## src/rtl/cube_move_issuer.sv

```systemverilog
// cube_move_issuer: sequences user moves, undos (via inverse moves) and
// LFSR-driven scrambles into a registered move command plus a one-cycle
// ischanged strobe for the 2x2 cube state controller.
module cube_move_issuer #(
  parameter int DEPTH        = 16,
  parameter int SCRAMBLE_LEN = 10,
  parameter int GAP          = 1,
  localparam int PTR_W       = (DEPTH > 1) ? $clog2(DEPTH) : 1,
  localparam int CNT_W       = $clog2(DEPTH + 1)
) (
  input  logic             clk,
  input  logic             rst_n,
  input  logic             enable,
  input  logic             req_valid,
  input  logic [4:0]       req_cmd,
  output logic             req_ready,
  input  logic             undo,
  input  logic             scramble,
  output logic [4:0]       command,
  output logic             ischanged,
  output logic             busy,
  output logic [CNT_W-1:0] hist_count,
  output logic [15:0]      move_count
);

  typedef enum logic [1:0] {
    S_IDLE     = 2'd0,
    S_STROBE   = 2'd1,
    S_GAP      = 2'd2,
    S_SCR_PICK = 2'd3
  } state_t;

  state_t     state;
  logic [4:0] remaining;
  logic [3:0] prev_face;
  logic [2:0] gap_cnt;
  logic [15:0] lfsr;
  logic [PTR_W-1:0] wr_ptr;

  // Undo history storage: circular, wr_ptr points at the next free slot.
  logic [4:0] hist [DEPTH];

  logic       idle;
  logic       push_en;
  logic       req_code_ok;
  logic [4:0] top_entry;
  logic [4:0] cand;
  logic       cand_ok;
  logic       lfsr_fb;
  logic       more_scramble;

  // Request handshake, candidate qualification and history top read.
  always_comb begin
    idle          = (state == S_IDLE);
    // Scramble and undo take priority, so a request is refused while either is high.
    req_ready     = rst_n && idle && enable && !scramble && !undo;
    req_code_ok   = (req_cmd <= 5'd17);
    push_en       = req_ready && req_valid && req_code_ok;
    top_entry     = hist[wr_ptr - 1'b1];
    cand          = lfsr[4:0];
    cand_ok       = (cand <= 5'd17) && (cand[4:1] != prev_face);
    lfsr_fb       = lfsr[0] ^ lfsr[2] ^ lfsr[3] ^ lfsr[5];
    more_scramble = (remaining != 5'd0) && enable;
    busy          = !idle;
  end

  // History write port; no reset so it maps onto plain RAM.
  always_ff @(posedge clk) begin
    if (push_en) hist[wr_ptr] <= req_cmd;
  end

  // Main sequencer: decisions, counters, LFSR and the registered strobe.
  always_ff @(posedge clk or negedge rst_n) begin
    if (!rst_n) begin
      state      <= S_IDLE;
      command    <= 5'd0;
      ischanged  <= 1'b0;
      hist_count <= '0;
      move_count <= 16'd0;
      wr_ptr     <= '0;
      remaining  <= 5'd0;
      prev_face  <= 4'hF;
      gap_cnt    <= 3'd0;
      lfsr       <= 16'hACE1;
    end else begin
      lfsr      <= {lfsr_fb, lfsr[15:1]};
      ischanged <= 1'b0;
      case (state)
        S_IDLE: begin
          if (enable) begin
            if (scramble) begin
              hist_count <= '0;
              move_count <= 16'd0;
              wr_ptr     <= '0;
              remaining  <= 5'(SCRAMBLE_LEN);
              prev_face  <= 4'hF;   // no real face group uses 15
              state      <= S_SCR_PICK;
            end else if (undo) begin
              if (hist_count != '0) begin
                command    <= top_entry ^ 5'd1;
                wr_ptr     <= wr_ptr - 1'b1;
                hist_count <= hist_count - 1'b1;
                move_count <= (move_count != 16'd0) ? move_count - 16'd1 : 16'd0;
                state      <= S_STROBE;
              end
            end else if (req_valid && req_code_ok) begin
              command    <= req_cmd;
              wr_ptr     <= wr_ptr + 1'b1;
              if (hist_count != CNT_W'(DEPTH)) hist_count <= hist_count + 1'b1;
              if (move_count != 16'hFFFF) move_count <= move_count + 16'd1;
              state      <= S_STROBE;
            end
          end
        end
        S_STROBE: begin
          ischanged <= 1'b1;
          if (GAP == 0) begin
            state <= more_scramble ? S_SCR_PICK : S_IDLE;
          end else begin
            gap_cnt <= 3'(GAP);
            state   <= S_GAP;
          end
        end
        S_GAP: begin
          // Occupies the strobe cycle plus GAP quiet cycles.
          if (gap_cnt == 3'd0) begin
            state <= more_scramble ? S_SCR_PICK : S_IDLE;
          end else begin
            gap_cnt <= gap_cnt - 3'd1;
          end
        end
        S_SCR_PICK: begin
          if (cand_ok) begin
            command   <= cand;
            prev_face <= cand[4:1];
            remaining <= remaining - 5'd1;
            state     <= S_STROBE;
          end
        end
        default: state <= S_IDLE;
      endcase
    end
  end

endmodule

```

## config.mk

```make
export PLATFORM = asap7
export DESIGN_NAME = cube_move_issuer
export DESIGN_NICKNAME = d
export VERILOG_FILES = /design/src/rtl/cube_move_issuer.sv
export SDC_FILE = /design/constraint.sdc
export NUM_CORES = 1
export LEC_CHECK = 0
export BUFFER_PORTS_ARGS = -buffer_cell BUFx2_ASAP7_75t_R
export CORE_MARGIN = 1
export CORE_UTILIZATION = 46
export CORNER = BC
export CTS_BUF_LIST = BUFx2_ASAP7_75t_R
export DETAILED_ROUTE_END_ITERATION = 7
export SYNTH_ARGS = -nofsm -noshare
export SYNTH_HDL_FRONTEND = slang
export SYNTH_SLANG_ARGS = --single-unit
```

## constraint.sdc

```tcl
# times in ps, capacitances in fF
create_clock -name clk -period 750 [get_ports clk]
set_input_delay 75 -clock clk [delete_from_list [all_inputs] [get_ports clk]]
set_output_delay 75 -clock clk [all_outputs]
set_load 3 [all_outputs]
```

### Yosys cells after proc, flatten, opt, wreduce, memory -nomap -nowiden

Memories as Yosys holds them, arrays and structs flattened.
Index checks and enable logic that the tools add are counted.

* register bits: 61
* bits in writable memories: 80
* input bits: 11
* word-level logic and storage cells: 115
* memories kept: 1

* $add $sub $neg: 8
* $lt $le $gt $ge: 2
* equality and inequality tests: 17
* multiplexer cells: 44
* bitwise logic cells: 4
* reduce and logical (&&, ||, !) cells: 29

Memory list
* hist: depth 16, width 5, rd ports 1, clocked after memory_dff 0, wr ports 1, line 41 `logic [4:0] hist [DEPTH];`

Operators with widths (number)
* 16-bit two-way mux: 6
* 5-bit two-way mux: 14
* 4-bit two-way mux: 7
* 5-bit one-hot mux with 2 select lines: 2
* 16-bit by 1-bit adder with 16-bit output (second input constant): 1
* 2-bit two-way mux: 8
* 16-bit != test (second input constant): 1
* 16-bit nonzero test: 1
* 16-bit by 1-bit subtractor with 16-bit output (second input constant): 1
* 5-bit AND reduction: 3
* 2-bit != test (second input constant): 6
* 5-bit <= comparator (second input constant): 2
* 5-bit nonzero test: 2
* 5-bit by 1-bit subtractor with 5-bit output (second input constant): 2
* 1-bit logical AND: 9
* 3-bit nonzero test: 3
* 4-bit by 3-bit != test with 1-bit output (second input constant): 2
* 2-bit one-hot mux with 4 select lines: 1
* 4-bit one-hot mux with 2 select lines: 1
* 4-bit AND reduction: 2
* 3-bit by 2-bit != test with 1-bit output (second input constant): 2
* 3-bit one-hot mux with 2 select lines: 1
* 6-bit AND reduction: 1
* 5-bit by 1-bit adder with 5-bit output (second input constant): 1
* other kinds (17): 25

### Logic depth before layout (Yosys ltp)

* depth in word-level cells: 9
* gate-level depth with buffers: 9
* mapped depth without buffers: 6

### Worst setup path before layout

OpenSTA, ideal clock, no wires.

* kind: in2reg
* start point: input port undo
* end point: memory hist[1][0]
* arrival: 252.4 ps
* required time: 734.9 ps
* path slack: 482.6 ps
* stages on the path: 8
* cell sequence: BUFx2 > NOR2x1 > AND3x1 > BUFx2 > AND4x1 > BUFx2 > AO21x1 > OA21x2

* word-level cells in the longest chain between the ends: 6

Ends and longest elaborated chain
* start: declaration: line 17 `input logic undo,`
* 1-bit zero test: line 56 `req_ready = rst_n && idle && enable && !scramble && !undo;`
* 1-bit logical AND: line 56
* named net req_ready: line 16 `output logic req_ready,`
* 1-bit logical AND (2 in a row): line 58 `push_en = req_ready && req_valid && req_code_ok;`
* 1-bit two-way mux: line 69 `if (push_en) hist[wr_ptr] <= req_cmd;`
* 1-bit two-way mux (not written as such): line 69
* end: declaration: line 41

The timed path passes the listed nets, and every way through them passes these cells.

### Worst setup path after layout

* start point: register wr_ptr[0]
* end point: memory hist[1][2]

RTL lines
* start: declaration: line 38 `logic [PTR_W-1:0] wr_ptr;`
* start signal: assignment: line 101 `wr_ptr <= wr_ptr - 1'b1;`
* start signal: assignment: line 108 `wr_ptr <= wr_ptr + 1'b1;`

No word-level cell before the write port.

==> Flow_metrics.wiki <==
{| class="wikitable"
! Metric !! Value
|-
| Final count of negative-setup-slack endpoints || 0
|-
| Post-Route Utilization || 0.500
|-
| Clock insertion delay at the later pin of the skew report || 65 ps
|-
| Share of post-route cells with drive strength above 1 || 0.255
|-
| Die area || 310 um^2
|-
| Final Power || 0.00114 W
|-
| Top_reg_cell synth || DFFHQNx1_ASAP7_75t_R
|-
| Number of max-slew violations in the final report || 0
|-
| Largest net degree at the start of global routing || 89
|-
| Number of library cell types mapped by synthesis || 36
|-
| Drt pass-1 iters || 4
|-
| Via total after detailed routing || 7838
|-
| Slew headroom || 0.536
|-
| DRC || 0
|-
| Clk buf depth || 2
|-
| Required time at the worst-slack endpoint || 810 ps
|-
| Worst Path Buf+Inv || 1
|-
| Crit path cell chain || INVx1 > AND4x1 > NAND2x1 > OA21x2
|-
| Maximum clock skew at final layout || 8.41 ps
|-
| Launching element type of the critical path || flop
|-
| Critical register-to-register path endpoint || hist[1][2]$_DFFE_PP_
|-
| Total count of hold-check failures in the final report || 0
|-
| Share of synthesized registers carrying an async set or reset || 0.433
|-
| Worst Reg2Reg Path Length in Cells || 4
|-
| Crit path max fanout || 28
|-
| DP HPWL || 1430 um
|-
| Synth top area cells || DFFHQNx1_ASAP7_75t_R, DFFASRHQNx1_ASAP7_75t_R, NAND2x1_ASAP7_75t_R, AO21x1_ASAP7_75t_R, OA21x2_ASAP7_75t_R
|-
| First-pass GRT wire length || 3490 um
|-
| Average cell area after synthesis || 0.128 um^2
|-
| Gr ovfl total || 0
|-
| Antenna diode instance count || 0
|-
| R2r setup slk || 409 ps
|-
| X dimension of the die || 17.6 um
|-
| Cell depth of the worst setup path || 4
|-
| Maximum clock rate || 2930 MHz
|-
| Number of hold buffers added after cts || 0
|-
| Slowest-stage cell, CP || DFFASRHQNx1_ASAP7_75t_R
|-
| Floorplan row count || 57
|-
| Effective utilization at floorplan || 0.467
|-
| Crit. Startpoint || wr_ptr[0]$_DFFE_PN0P_
|-
| Number of buffers created by CTS || 17
|-
| Tightest Pin Transition || 149 ps
|-
| Power per cell area || 9490 mW/mm^2
|-
| Buffer count from post-CTS setup fixing || 0
|-
| Clock tree from TritonCTS || built
|-
| Clock sink total || 141
|-
| Minimum clock period after layout || 341 ps
|-
| Post-cts sizing count || 0
|-
| Floorplan core area || 239 um^2
|-
| Y dimension of the die || 17.6 um
|-
| Instance count of the mapped netlist || 874
|-
| Final net count || 942
|-
| Kind of end point of the critical path || flop
|-
| Largest delay share family, worst path || simple AND/OR/NAND/NOR gates
|-
| Share of the clock period used by the worst path || 0.455
|-
| Area added between synthesis and finish || 6.99%
|-
| Area fraction of the dominant cell type after synthesis || 0.209
|-
| Antenna Nets Post-Route || 0
|-
| Peak supply drop || 3450 uV
|-
| Starting DRC count in detailed routing || 177
|-
| Per-cell via count in the routed design || 7.42
|-
| Min-Delay Path Class || primary input to asynchronous set/reset pin
|-
| Stage delay of the slowest cell on the critical path || 96 ps
|-
| Fraction of the yosys area taken by sequential cells || 0.415
|-
| Unrepaired setup endpoints after global routing || no
|-
| All-Layer GR Usage || 0.0876
|-
| Sum Neg Setup Slack || 0 ps
|-
| Most area-hungry cell type in the Yosys netlist || DFFHQNx1_ASAP7_75t_R
|-
| Capture point of the critical path || hist[1][2]$_DFFE_PP_
|-
| Placed cells || 1025
|-
| Gpl congestion || 0.554
|-
| WL/cell || 2.10 um
|-
| Number of H-tree levels || 4
|-
| Post-Route WL || 2220 um
|-
| Post-place instance area || 116 um^2
|-
| Number of violations of the max-capacitance limit || 0
|-
| Number of global-route vias before repair || 6870
|-
| Number of port buffers || 39
|-
| Boundary Pins || 40
|-
| Clock-pin slew on the worst setup and hold paths || 34 ps
|-
| Root buffer selected by CTS || BUFx2_ASAP7_75t_R
|-
| Warnings, synthesis || 1
|-
| Reg-to-reg startpoint || wr_ptr[0]$_DFFE_PN0P_
|-
| Cell area after layout || 120 um^2
|-
| Flop and latch count out of synthesis || 141
|-
| Status || complete, no violations
|-
| Non-filler instance count after layout || 1057
|-
| Path type of the worst setup path || flop to flop
|-
| Post-Syn Area || 112 um^2
|-
| Data arrival at the endpoint of the critical path || 401 ps
|-
| P_leak || 69.5 nW
|}
==> cell families (layout without fill, tap and decap cells) <==
logic type,after synthesis,in the layout,share of synthesized area
AND/OR/NAND/NOR,289,289,0.231
AO/OA/AOI/OAI,250,250,0.237
buffers and inverters,172,181,0.0855
flip-flops,141,141,0.415
XOR/XNOR,20,20,0.0287
adder cells (fa/ha/maj),1,1,0.00182
other,1,61,0.000391
==> synth_stat cells (13+ instances only) <==
cell                     instances
NAND2x1_ASAP7_75t_R            119
INVx1_ASAP7_75t_R              108
AO21x1_ASAP7_75t_R              80
DFFHQNx1_ASAP7_75t_R            80
OA21x2_ASAP7_75t_R              63
AND3x1_ASAP7_75t_R              62
DFFASRHQNx1_ASAP7_75t_R         61
BUFx2_ASAP7_75t_R               60
OA211x2_ASAP7_75t_R             46
OR3x1_ASAP7_75t_R               33
AND2x2_ASAP7_75t_R              22
AO32x1_ASAP7_75t_R              18
AND4x1_ASAP7_75t_R              15
OAI21x1_ASAP7_75t_R             15
XNOR2x2_ASAP7_75t_R             14
NOR2x1_ASAP7_75t_R              13
==> state kept, by name, indices dropped and copies added (netlist names) <==
| register | count |
|---|---|
| prev_face | 4 |
| ischanged | 1 |
| hist_count | 5 |
| state | 2 |
| hist | 80 |
| command | 5 |
| wr_ptr | 4 |
| gap_cnt | 3 |
| move_count | 16 |
| lfsr | 16 |
| remaining | 5 |
==> cells in the final DEF (no fill, tap or decap), types with 2 or more instances in the layout <==
| master | n |
|---|---|
| AND2x2_ASAP7_75t_R | 22 |
| OR4x1_ASAP7_75t_R | 12 |
| CKINVDCx5p33_ASAP7_75t_R | 3 |
| OA21x2_ASAP7_75t_R | 63 |
| OA31x2_ASAP7_75t_R | 2 |
| AOI22x1_ASAP7_75t_R | 7 |
| INVx4_ASAP7_75t_R | 4 |
| INVx3_ASAP7_75t_R | 2 |
| XOR2x2_ASAP7_75t_R | 6 |
| OA211x2_ASAP7_75t_R | 46 |
| INVx2_ASAP7_75t_R | 2 |
| AO33x2_ASAP7_75t_R | 3 |
| BUFx2_ASAP7_75t_R | 56 |
| OAI21x1_ASAP7_75t_R | 15 |
| AND4x1_ASAP7_75t_R | 15 |
| OR2x2_ASAP7_75t_R | 8 |
| AO32x1_ASAP7_75t_R | 18 |
| NOR2x1_ASAP7_75t_R | 13 |
| DFFHQNx1_ASAP7_75t_R | 80 |
| XNOR2x2_ASAP7_75t_R | 14 |
| AOI21x1_ASAP7_75t_R | 10 |
| TIEHIx1_ASAP7_75t_R | 61 |
| AO21x1_ASAP7_75t_R | 80 |
| AND3x1_ASAP7_75t_R | 62 |
| OR3x1_ASAP7_75t_R | 33 |
| AO221x1_ASAP7_75t_R | 3 |
| NAND2x1_ASAP7_75t_R | 119 |
| DFFASRHQNx1_ASAP7_75t_R | 61 |
| INVx1_ASAP7_75t_R | 109 |
==> layout make-up <==
| class | instances | area [um^2] |
|---|---|---|
| clock buffer | 17 | 1.24 |
| clock inverter | 15 | 2.39 |
| fill | 1288 | 120 |
| inverter | 108 | 4.72 |
| multi-input combinational | 560 | 55.8 |
| sequential | 141 | 46.5 |
| tap | 114 | 3.32 |
| tie | 61 | 2.67 |
| timing repair buffer | 41 | 3.08 |
==> metal layers <==
metal | vias up | global-route usage | routed length, um
M7 | - | 0 | 0
M6 | 0 | 0 | 0
M5 | 0 | 0.0132 | 28
M4 | 38 | 0.0216 | 147
M3 | 357 | 0.175 | 1110
M2 | 4419 | 0.218 | 934
M1 | 3024 | - | -
==> through the flow <==
step | hold slack (ps) | worst slack (ps)
4_1_cts | 26.6 | 410
3_3_place_gp | 31.0 | 390
2_1_floorplan | 30.8 | 483
5_1_grt | 23.8 | 394
3_5_place_dp | 31.3 | 389
6_report | 22.8 | 409
==> where the power goes <==
part | internal, W | switching, W | total, W
sequential | 0.000321 | 0.0000662 | 0.000387
clock | 0.0000460 | 0.000122 | 0.000168
combinational | 0.000287 | 0.000293 | 0.000580
total | 0.000654 | 0.000481 | 0.00114
==> how the worst min path moves through the flow <==
stage                                   from                 end  slack [ps]  depth (start not counted)
after floorplan           lfsr[11]$_DFF_PN1_  lfsr[10]$_DFF_PN1_          31                          1
after global placement    lfsr[10]$_DFF_PN1_   lfsr[9]$_DFF_PN0_          31                          1
after detailed placement  lfsr[15]$_DFF_PN1_  lfsr[14]$_DFF_PN0_          31                          1
after CTS                              rst_n  lfsr[12]$_DFF_PN0_          27                          1
after global routing                   rst_n  lfsr[12]$_DFF_PN0_          24                          1
final                                  rst_n  lfsr[12]$_DFF_PN0_          23                          1
Note: power is estimated with default switching activity, not from simulation.
